### src/rtl/bnn_layer_sequencer.sv
// rtl/bnn_layer_sequencer.sv - shares one BNN neuron datapath across N_NEURONS logical neurons
// Optional cumulative issue/wait cycle counter: define BNN_SEQ_PERF_EN.
module bnn_layer_sequencer #(
  parameter int N_NEURONS  = 8,
  parameter int NEURON_LAT = 1,
  parameter int AW         = $clog2(N_NEURONS)
) (
  input  logic                 clk,
  input  logic                 rst_n,
  input  logic                 cfg_we,
  input  logic [AW-1:0]        cfg_addr,
  input  logic [7:0]           cfg_wdata,
  input  logic                 start,
  input  logic [7:0]           in_vec,
  output logic                 busy,
  output logic                 done,
  output logic [N_NEURONS-1:0] out_vec,
  output logic [7:0]           nrn_input,
  output logic [7:0]           nrn_weight,
  output logic                 nrn_valid,
  input  logic                 nrn_result
`ifdef BNN_SEQ_PERF_EN
  ,
  output logic [15:0]          perf_cycles
`endif
);

  typedef enum logic [1:0] {S_IDLE, S_ISSUE, S_WAIT, S_DONE} state_t;

  localparam logic [AW-1:0] LAST_IDX = AW'(N_NEURONS - 1);
  localparam logic [AW:0]   N_EXT    = (AW+1)'(N_NEURONS);
  localparam logic [2:0]    LAT3     = 3'(NEURON_LAT);

  state_t                 state_q, state_d;
  logic [AW-1:0]          idx_q, idx_d;
  logic [2:0]             wcnt_q, wcnt_d;
  logic [7:0]             in_q, in_d;
  logic [N_NEURONS-1:0]   shadow_q, shadow_d;
  logic [N_NEURONS-1:0]   out_q, out_d;
  logic [7:0]             nin_q, nin_d;
  logic [7:0]             nw_q, nw_d;
  logic [7:0]             wbank_q [N_NEURONS];
  logic                   cfg_ok;

  assign cfg_ok = cfg_we && (state_q == S_IDLE) && ({1'b0, cfg_addr} < N_EXT);

  always_ff @(posedge clk) begin
    if (!rst_n) begin
      for (int i = 0; i < N_NEURONS; i++) wbank_q[i] <= 8'h00;
    end else if (cfg_ok) begin
      wbank_q[cfg_addr] <= cfg_wdata;
    end
  end

  // Neuron operands are driven live during ISSUE and held from the _q copies otherwise.
  always_comb begin
    state_d    = state_q;
    idx_d      = idx_q;
    wcnt_d     = wcnt_q;
    in_d       = in_q;
    shadow_d   = shadow_q;
    out_d      = out_q;
    nin_d      = nin_q;
    nw_d       = nw_q;
    nrn_valid  = 1'b0;
    nrn_input  = nin_q;
    nrn_weight = nw_q;
    done       = 1'b0;
    case (state_q)
      S_IDLE: begin
        if (start) begin
          in_d    = in_vec;
          idx_d   = '0;
          state_d = S_ISSUE;
        end
      end
      S_ISSUE: begin
        nrn_valid  = 1'b1;
        nrn_input  = in_q;
        nrn_weight = wbank_q[idx_q];
        nin_d      = in_q;
        nw_d       = wbank_q[idx_q];
        wcnt_d     = LAT3;
        state_d    = S_WAIT;
      end
      S_WAIT: begin
        if (wcnt_q == 3'd1) begin
          shadow_d[idx_q] = nrn_result;
          if (idx_q == LAST_IDX) begin
            // Load the result on entry to DONE so it is valid while done is high.
            out_d   = shadow_d;
            state_d = S_DONE;
          end else begin
            idx_d   = idx_q + AW'(1);
            state_d = S_ISSUE;
          end
        end else begin
          wcnt_d = wcnt_q - 3'd1;
        end
      end
      S_DONE: begin
        done    = 1'b1;
        idx_d   = '0;
        state_d = S_IDLE;
      end
      default: state_d = S_IDLE;
    endcase
  end

  always_ff @(posedge clk) begin
    if (!rst_n) begin
      state_q  <= S_IDLE;
      idx_q    <= '0;
      wcnt_q   <= 3'd0;
      in_q     <= 8'h00;
      shadow_q <= '0;
      out_q    <= '0;
      nin_q    <= 8'h00;
      nw_q     <= 8'h00;
    end else begin
      state_q  <= state_d;
      idx_q    <= idx_d;
      wcnt_q   <= wcnt_d;
      in_q     <= in_d;
      shadow_q <= shadow_d;
      out_q    <= out_d;
      nin_q    <= nin_d;
      nw_q     <= nw_d;
    end
  end

  assign busy    = (state_q != S_IDLE);
  assign out_vec = out_q;

`ifdef BNN_SEQ_PERF_EN
  logic [15:0] perf_q;

  always_ff @(posedge clk) begin
    if (!rst_n) begin
      perf_q <= 16'h0000;
    end else if (((state_q == S_ISSUE) || (state_q == S_WAIT)) && (perf_q != 16'hFFFF)) begin
      perf_q <= perf_q + 16'h0001;
    end
  end

  assign perf_cycles = perf_q;
`endif

endmodule
### config.mk
export PLATFORM = ihp-sg13g2
export DESIGN_NAME = bnn_layer_sequencer
export DESIGN_NICKNAME = d
export VERILOG_FILES = /design/src/rtl/bnn_layer_sequencer.sv
export SDC_FILE = /design/constraint.sdc
export NUM_CORES = 1
export LEC_CHECK = 0
export BUFFER_PORTS_ARGS = -buffer_cell sg13g2_buf_2
export CAP_MARGIN = 0
export CORE_ASPECT_RATIO = 0.5
export CORE_MARGIN = 17
export CORE_UTILIZATION = 55
export CTS_CLUSTER_SIZE = 6
export DETAILED_ROUTE_END_ITERATION = 8
export GPL_ROUTABILITY_DRIVEN = 0
export HOLD_SLACK_MARGIN = 0.1
export PLACE_DENSITY = 0.77
export SYNTH_ARGS = -nofsm -noshare
export SYNTH_HDL_FRONTEND = slang
export SYNTH_SLANG_ARGS = --single-unit
export TNS_END_PERCENT = 30
### constraint.sdc
create_clock -name clk -period 3.25 [get_ports clk]
set_clock_uncertainty 0.2 [all_clocks]
set_input_delay 0.4875 -clock clk [delete_from_list [all_inputs] [get_ports clk]]
set_output_delay 0.4875 -clock clk [all_outputs]
set_load 0.05 [all_outputs]
==> results of run 1 <==
==> cells by family (layout without fill, tap and decap cells) <==
kind of cell           after synthesis  count (layout)  synth area share
buffers and inverters               65             184            0.0581
flip-flops                         114             114             0.526
multiplexers                        74              74             0.142
AND/OR/NAND/NOR                    236             236             0.195
AO/OA/AOI/OAI                       89              89            0.0769
other                                1             114          0.000684
XOR/XNOR                             1               1           0.00137
==> cells in the final DEF, fill, tap and decap left out, drive strengths merged <==
cell,count
buf,142
dfrbpq,114
tiehi,114
nand2,89
o21ai,68
mux2,66
and2,53
nand2b,26
inv,26
nor2,18
a21oi,16
dlygate4sd3,16
nand3,12
nor3,10
mux4,8
nor4,6
nand3b,5
nand4,5
a22oi,5
nor2b,5
and3,4
or2,2
xnor2,1
or4,1
==> through the flow <==
step / instances / hold WS [ps]
after detailed placement: 733 / 79.2
after CTS: 812 / 100
final: 812 / 97.2
after floorplan: 693 / 62.6
after global placement: 733 / 71.9
after global routing: 812 / 104
==> worst max-delay path: cells and delay by family, from the launching register on <==
| kind | cells | cell delay [ps] |
|---|---|---|
| DFF | 1 | 210 |
| buffers and inverters | 4 | 750 |
| AOI/OAI and AO/OA | 2 | 210 |
| muxes | 1 | 220 |
==> power breakdown <==
| part | switching (mW) | internal, mW |
|---|---|---|
| Sequential | 0.0140 | 1.94 |
| Clock | 0.571 | 1.47 |
| Combinational | 0.108 | 0.0642 |
| Total | 0.692 | 3.48 |
==> path summary, 6_finish.rpt <==
| check | start | endpoint | slack (ps) | depth (start not counted) |
|---|---|---|---|---|
| hold / removal | wbank_q[6][2] | wbank_q[6][2] | 100 | 2 |
| hold reg to reg | wbank_q[6][2] | wbank_q[6][2] | 100 | 2 |
| setup reg to reg | state_q[1] | out_vec[0] | 1530 | 6 |
| setup / recovery | flip-flop | nrn_weight[4] | 810 | 7 |
==> state kept, by name, indices dropped and copies added, names as in the netlist, named ones only <==
| name | cells |
|---|---|
| idx_q | 3 |
| in_q | 8 |
| nin_q | 8 |
| nw_q | 8 |
| out_vec | 8 |
| shadow_q | 7 |
| state_q | 2 |
| wbank_q | 64 |
| wcnt_q | 3 |
==> layer usage <==
layer   GRT usage  part of all wire  vias to the layer above
Metal1          -                 -                     2392
Metal2      0.213              0.53                     2090
Metal3      0.139              0.45                       62
Metal4    0.00103             0.016                        2
Metal5          0            0.0041                        -
==> layout make-up <==
class / count / share of cell area
Timing Repair Buffer: 109 / 0.0761
Multi-Input combinational cell: 400 / 0.326
Sequential cell: 114 / 0.414
Tie cell: 114 / 0.0613
Clock buffer: 49 / 0.111
Inverter: 12 / 0.00578
Clock inverter: 14 / 0.00564
==> run_results.csv, run 1 <==
group,metric,value,unit
logic_synthesis,number_of_different_library_cells_in_the_post_synthesis_netlist,34,
logic_synthesis,syn-instance-count,580,
sta,timing.final.crit_share,0.750,
place,post-place-ws,1200,ps
finish,layout.cell_area.non_filler,13500,um^2
sta,fanout_violations,1,
finish,multiInputGateArea,4400,um^2
logic_synthesis,synth.ff_latch_count,114,
grt,number_of_antenna_violations_at_the_first_check_in_global_routing,0,
clock_tree,insertion_delay,360,ps
floorplan,floorplan.initialDensity,0.573,
grt,grt_max_degree,17,
status,outcome,"complete, but fails checks",
place,placement.cell_area,11700,um^2
drt,metal2Wirelength,10200,um
worst_setup_path,worst-path-max-fanout,8,
clock_tree,hold_buffers,16,
grt,number_of_global_route_vias_before_repair,4751,
drt,drt-total-wl,19200,um
drt,metal4WireLength,315,um
logic_synthesis,synth.top_cells.by_area,"sg13g2_dfrbpq_1, sg13g2_mux2_1, sg13g2_nand2_1, sg13g2_o21ai_1, sg13g2_and2_1",
finish,seqCellArea,5580,um^2
clock_tree,cts_setup_buffers,0,
place,dp.final_hpwl,13800,um
floorplan,placeableCoreArea,18500,um^2
job,drv_cap,0,
min_path,min_path_type,"reg2reg",
finish,num-nets-final,824,
worst_setup_path,crit_slowest_cell,"sg13g2_mux4_1",
drt,route.detailed.vias_per_inst,5.60,
sta,max_transition_margin,0.761,
worst_setup_path,slowest_delay,220,ps
drt,via_count,4546,
drt,metal3_length,8670,um
grt,grtUsageTotal,0.0861,
worst_setup_path,cp_data_arrival_time,1750,ps
finish,antenna_cells,0,
worst_setup_path,timing.critical_path.required,2560,ps
drt,drt_drc,0,
power,p_per_area,309,nW/um^2
clock_tree,numCtsBuffers,49,
clock_tree,cts_max_level,5,
clock_tree,clock_sink_count,114,
clock_tree,clock_tree.root_cell,"sg13g2_buf_8",
logic_synthesis,yosys-top-cells-count,"sg13g2_dfrbpq_1, sg13g2_nand2_1, sg13g2_o21ai_1",
worst_setup_path,critPathCaptureType,"output pin",
drt,drtAntennaViolNets,0,
drt,initialDrtViolationCount,256,
sta,timing.final.crit_period,2440,ps
floorplan,die_area,30500,um^2
floorplan,die_height,132,um
finish,nFillCells,786,
status,violations,"fanout limit",
clock_tree,cts-root-to-sink-buffers,3,
sta,fin_setup_tns,0,ps
worst_setup_path,timing_worst_setup_path_type,"reg2out",
sta,finalHoldViolations,0,
logic_synthesis,synth-seq-area-share,0.526,
logic_synthesis,netlist.area_leader.share,0.526,
logic_synthesis,synth-warning-count,1,
sta,fmaxAchievable,410,MHz
place,port_buffer_count,50,
floorplan,die_w,230,um
power,finalPower,4.17,mW
grt,grt_pass1_wl,30900,um
worst_setup_path,critPathLaunchType,"flip-flop",
drt,routedWlPerCell,23.7,um
logic_synthesis,synth_flop_cell,"sg13g2_dfrbpq_1",
worst_setup_path,crit_top_cell,"sg13g2_buf_1",
logic_synthesis,yosys.cell_count.top_type,"sg13g2_dfrbpq_1",
power,vdd_drop_max,4.79,mV
sta,max_slew_violation_count,0,
drt,drt_pre_antenna_iters,4,
finish,layout.core_utilization,0.730,
worst_setup_path,cp_cell_sequence,"buf_1, buf_1, buf_1, o21ai_1, mux4_1, o21ai_1, buf_2",
finish,fraction_of_layout_instances_using_a_drive_strength_above_1,0.135,
power,total_leakage_power,414,nW
clock_tree,clock_tree_from_tritoncts,"built",
logic_synthesis,netlist.top_cell.by_area,"sg13g2_dfrbpq_1",
logic_synthesis,netlist_area,10600,um^2
sta,setup_repair_after_global_routing_missed_its_margin,"no",
finish,layout-area-overhead-vs-synth,27.2,%
floorplan,tap-cell-count,0,
sta,worst_slew_pin_slew,600,ps
sta,setup_viol_count_final,0,
sta,setup_ws,813,ps
floorplan,placementRows,25,
logic_synthesis,syn_area_per_cell,18.3,um^2
clock_tree,post_cts.resized_instances,0,
grt,global_route.overflow_total,0,
floorplan,boundaryPins,51,
clock_tree,clk_pin_slew_worst_paths,20,ps
Power figures use the tool's default switching activity.
==> inputs of run 2 (changes only) <==
- CORE_UTILIZATION: 55 -> 54
- PLACE_DENSITY: 0.77 -> 0.78
- clock period: 3.25 -> 2.1 ns (I/O delays scaled with it)
==> run 2 against run 1 <==
  * The run still ends with fanout limit unresolved
  * Cell area grew 2.6%
  * Non-clock buffer count grew 22
  * Die area grew 1.5%
  * Combinational power grew 70%
  * Largest power group unchanged
==> run_results.csv, run 2 (synthesis results as in run 1) <==
group,metric,value,unit
sta,setup_repair_after_global_routing_missed_its_margin,"yes",
power,total_leakage_power,410,nW
sta,setup_viol_count_final,0,
worst_setup_path,critPathLaunchType,"primary input",
grt,global_route.overflow_total,0,
finish,antenna_cells,0,
sta,fanout_violations,1,
sta,hold_ws,98.4,ps
finish,regMostFlops,"wbank_q",
job,drv_cap,0,
drt,drtAntennaViolNets,0,
finish,nFillCells,768,
sta,finalHoldViolations,0,
floorplan,die_area,30900,um^2
finish,fraction_of_layout_instances_using_a_drive_strength_above_1,0.141,
finish,layout.cell_area.non_filler,13900,um^2
place,placement.cell_area,11700,um^2
floorplan,placeableCoreArea,18700,um^2
sta,timing.final.crit_share,0.967,
sta,setup_ws,69.4,ps
grt,number_of_antenna_violations_at_the_first_check_in_global_routing,0,
clock_tree,numCtsBuffers,49,
finish,leading_cell_types_in_the_layout_fill_and_taps_excluded,"sg13g2_dfrbpq_1, sg13g2_tiehi, sg13g2_nand2_1, sg13g2_o21ai_1, sg13g2_mux2_1",
floorplan,boundaryPins,51,
worst_setup_path,timing.critical_path.required,2140,ps
clock_tree,clock_tree.root_cell,"sg13g2_buf_8",
grt,grt_max_degree,17,
floorplan,die_height,133,um
drt,route.detailed.vias_per_inst,5.57,
clock_tree,cts-root-to-sink-buffers,3,
status,outcome,"complete, but fails checks",
finish,layout-area-overhead-vs-synth,30.6,%
finish,largest_register_ff_count,64,
place,port_buffer_count,50,
floorplan,floorplan.initialDensity,0.568,
clock_tree,clk_pin_slew_worst_paths,20,ps
clock_tree,clock_tree_from_tritoncts,"built",
drt,drt-total-wl,20400,um
min_path,min_path_type,"reg2reg",
finish,num-nets-final,846,
floorplan,placementRows,25,
power,finalPower,6.49,mW
drt,via_count,4647,
sta,max_transition_margin,0.826,
grt,grtUsageTotal,0.0889,
place,post-place-ws,369,ps
drt,initialDrtViolationCount,309,
place,dp.final_hpwl,13600,um
clock_tree,cts_max_level,5,
sta,worst_slew_pin_slew,437,ps
clock_tree,insertion_delay,360,ps
sta,timing.final.crit_period,2030,ps
worst_setup_path,cp_data_arrival_time,2070,ps
drt,drt_drc,0,
sta,fmaxAchievable,492,MHz
floorplan,tap-cell-count,0,
clock_tree,clock_sink_count,114,
worst_setup_path,timing_worst_setup_path_type,"in2reg",
power,p_per_area,468,nW/um^2
grt,number_of_global_route_vias_before_repair,4832,
worst_setup_path,worst-path-max-fanout,6,
power,vdd_drop_max,10.8,mV
grt,grt_pass1_wl,32000,um
drt,drt_pre_antenna_iters,4,
status,violations,"fanout limit",
worst_setup_path,critPathCaptureType,"flip-flop",
floorplan,die_w,232,um
drt,routedWlPerCell,24.5,um
sta,max_slew_violation_count,0,
==> run 2: changes by cell type in the layout (fill, tap and decap cells not counted), sizes merged <==
cell         delta
dlygate4sd3    +19
buf             +3
==> run 2: repair_timing <==
item,CTS,global route
hold buffers,35,0
setup buffers,0,0
gates resized for setup,3,5
endpoints found under the hold margin,86,0
gates cloned,0,0
endpoints found under the setup margin,3,6
==> run 2: worst max-delay path, stage by stage <==
cell                  delay [ps]
sg13g2_dlygate4sd3_1         350
sg13g2_buf_2                 130
sg13g2_nand2_2               140
sg13g2_nor4_2                230
sg13g2_nand2_1               100
sg13g2_dlygate4sd3_1         390
sg13g2_o21ai_1                40
sg13g2_dlygate4sd3_1         380
==> run 2: layout make-up <==
type                       instances  area (um^2)  area share
timing repair buffer             131         1380      0.0999
multi-input combinational        400         4400       0.318
tie                              114          827      0.0597
inverter                          12         78.0     0.00563
clock buffer                      49         1500       0.109
sequential                       114         5580       0.403
clock inverter                    14         76.2     0.00550
==> run 2: worst paths after layout <==
path / cells past startpoint / from / endpoint / slack, ps
setup / recovery: 8 / rst_n / wbank_q[0][0] / 70
hold / removal: 2 / wbank_q[2][6] / wbank_q[2][6] / 100
setup reg to reg: 7 / state_q[0] / wbank_q[0][0] / 200
hold reg to reg: 2 / wbank_q[2][6] / wbank_q[2][6] / 100
==> run 2: metal layers <==
metal	routed length (um)	up-vias	part of all wire	GRT usage
Metal2	11100	2077	0.54	0.229
Metal1	-	2445	-	-
Metal3	8720	125	0.43	0.138
Metal4	603	0	0.030	0.000581
Metal5	0	-	0	0
==> run 2: where the power goes <==
group | switching (mW) | internal [mW]
Sequential | 0.0220 | 3.01
Combinational | 0.174 | 0.118
Clock | 0.897 | 2.27
==> run 2: stage by stage <==
step / TNS [ps] / cells / utilization
after CTS: 0 / 834 / 0.741
after detailed placement: 0 / 736 / 0.625
after floorplan: 0 / 693 / -
final: 0 / 834 / 0.742
after global routing: -25.8 / 834 / 0.742
after global placement: 0 / 736 / 0.625
==> inputs of run 3 (changes only) <==
- GPL_TIMING_DRIVEN: unset -> 0
- PLACE_DENSITY: 0.78 -> 0.88
==> run 3 against run 2 <==
  * Non-clock buffer count grew 35
  * Core utilization grew 2.6 points
  * Combinational power grew 21%
  * The flow still finishes with violations (fanout limit)
==> run_results.csv, run 3 (synthesis results as in run 1) <==
group,metric,value,unit
worst_setup_path,timing_worst_setup_path_type,"reg2out",
grt,number_of_global_route_vias_before_repair,5207,
floorplan,die_height,133,um
worst_setup_path,crit_slowest_cell,"sg13g2_mux4_1",
power,vdd_drop_max,6.39,mV
floorplan,tap-cell-count,0,
worst_setup_path,slowest_delay,260,ps
floorplan,boundaryPins,51,
sta,fanout_violations,1,
clock_tree,numCtsBuffers,49,
min_path,number_of_stages_on_the_worst_hold_path,2,
worst_setup_path,critPathCaptureType,"output pin",
sta,setup_repair_after_global_routing_missed_its_margin,"yes",
worst_setup_path,r2r_slack,240,ps
grt,grt_pass1_wl,38300,um
worst_setup_path,worst-path-max-fanout,8,
drt,drt_pre_antenna_iters,5,
drt,drtAntennaViolNets,0,
worst_setup_path,cp_cell_sequence,"buf_2, buf_4, o21ai_1, mux4_1, o21ai_1, buf_4",
worst_setup_path,path_delay_family,"buffers and inverters",
status,outcome,"complete, but fails checks",
min_path,hold_path.startpoint,"nw_q[7]",
status,violations,"fanout limit",
worst_setup_path,worst_r2r_path_depth,11,
sta,setup_viol_count_final,0,
finish,num-nets-final,881,
finish,regMostFlops,"wbank_q",
place,dp.final_hpwl,15100,um
sta,max_slew_violation_count,0,
sta,timing.final.crit_share,0.982,
drt,initialDrtViolationCount,556,
worst_setup_path,cp_data_arrival_time,1550,ps
finish,antenna_cells,0,
worst_setup_path,reg2reg_from,"state_q[1]",
clock_tree,clock_sink_count,114,
sta,fmaxAchievable,485,MHz
worst_setup_path,timing.critical_path.required,1580,ps
finish,leading_cell_types_in_the_layout_fill_and_taps_excluded,"sg13g2_tiehi, sg13g2_dfrbpq_1, sg13g2_nand2_1, sg13g2_o21ai_1, sg13g2_mux2_1",
finish,mostFrequentLayoutCell,"sg13g2_tiehi",
clock_tree,clock_tree.root_cell,"sg13g2_buf_8",
sta,setup_ws,36.8,ps
place,placedCellCount,762,
place,port_buffer_count,38,
finish,non_filler_cells_final,869,
floorplan,floorplan.initialDensity,0.568,
clock_tree,insertion_delay,370,ps
drt,route.detailed.vias_per_inst,6.30,
clock_tree,clock_tree_from_tritoncts,"built",
grt,grtUsageTotal,0.109,
floorplan,placementRows,25,
job,drv_cap,0,
min_path,min_path_type,"reg2reg",
power,p_per_area,461,nW/um^2
clock_tree,clk_pin_slew_worst_paths,20,ps
drt,routedWlPerCell,31.2,um
drt,via_count,5474,
floorplan,die_w,232,um
grt,number_of_antenna_violations_at_the_first_check_in_global_routing,0,
drt,drt_drc,0,
sta,finalHoldViolations,0,
sta,timing.final.crit_period,2060,ps
floorplan,die_area,30900,um^2
worst_setup_path,crit_buf_inv,3,
worst_setup_path,endpoint_of_the_worst_slack_reg_to_reg_timing_path,"in_q[3]",
clock_tree,cts_max_level,5,
place,post-place-ws,-113,ps
sta,hold_ws,97.4,ps
finish,layout-area-overhead-vs-synth,35.2,%
worst_setup_path,critPathLaunchType,"flip-flop",
grt,global_route.overflow_total,0,
sta,worst_slew_pin_slew,385,ps
finish,fraction_of_layout_instances_using_a_drive_strength_above_1,0.153,
drt,drt-total-wl,27100,um
clock_tree,cts-root-to-sink-buffers,3,
finish,largest_register_ff_count,64,
sta,fin_setup_tns,0,ps
min_path,hold_path_end,"nw_q[7]",
sta,max_transition_margin,0.846,
grt,grt_max_degree,17,
power,total_leakage_power,411,nW
finish,nFillCells,648,
floorplan,placeableCoreArea,18700,um^2
-- run 3: cell count changes in the layout (fill, tap and decap cells not counted) --
cell                  delta
sg13g2_buf_8             +8
sg13g2_nand2_2           +1
sg13g2_dfrbpq_1          -2
sg13g2_buf_1            +24
sg13g2_buf_16            +1
sg13g2_buf_2             -9
sg13g2_dfrbpq_2          +2
sg13g2_dlygate4sd3_1     -1
sg13g2_buf_4            +12
sg13g2_nand2_1           -1
-- run 3: layer usage --
metal   vias to the layer above  track usage  wire length (um)
Metal1                     2517            -                 -
Metal2                     2586        0.298             14000
Metal3                      365        0.150             10300
Metal4                        6      0.00813              2730
Metal5                        -            0                27
-- run 3: worst max path at each step --
stage	start	depth (start not counted)	endpoint
floorplan	flip-flop	5	nrn_weight[0]
global placement	flip-flop	6	nrn_weight[4]
detailed placement	state_q[1]	11	wbank_q[4][4]
CTS	flip-flop	6	nrn_weight[3]
global route	flip-flop	6	nrn_weight[3]
finish	flip-flop	6	nrn_weight[0]
-- run 3: report_power, final --
part           internal (mW)  total (mW)  switching, mW
combinational          0.142       0.355          0.213
clock                   2.27        3.24          0.962
sequential              3.01        3.02         0.0181
total                   5.42        6.62           1.19
-- run 3: area by class of cell --
type	count	area, um^2	area share
Tie cell	114	827	0.0577
Clock inverter	14	76.2	0.00531
Sequential cell	114	5590	0.389
Inverter	12	78.0	0.00544
Timing Repair Buffer	114	1330	0.0927
Clock buffer	49	1500	0.105
Buffer	52	539	0.0376
Multi-Input combinational cell	400	4410	0.307
-- run 3: repair_timing --
item	4_1_cts	5_1_grt
gates resized for setup	19	14
endpoints found under the setup margin	24	24
pin swaps	1	3
setup buffers	3	8
hold buffers	34	0
cloned	0	0
endpoints found under the hold margin	69	0
-- run 3: per-stage QoR --
stage,power [mW],area (um^2),util
after CTS,6.55,14200,0.761
after global placement,3.31,11800,0.630
after floorplan,3.25,11400,-
after global routing,6.76,14400,0.768
after detailed placement,3.33,12000,0.642
final,6.62,14400,0.768
-- run 3: worst reg2reg max path, delay by kind of cell, from the launching register on --
family / cells / stage delay [ps]
buffers and inverters: 7 / 1060
flip-flops: 1 / 200
AND/OR/NAND/NOR: 3 / 200
AO/OA/AOI/OAI: 1 / 70
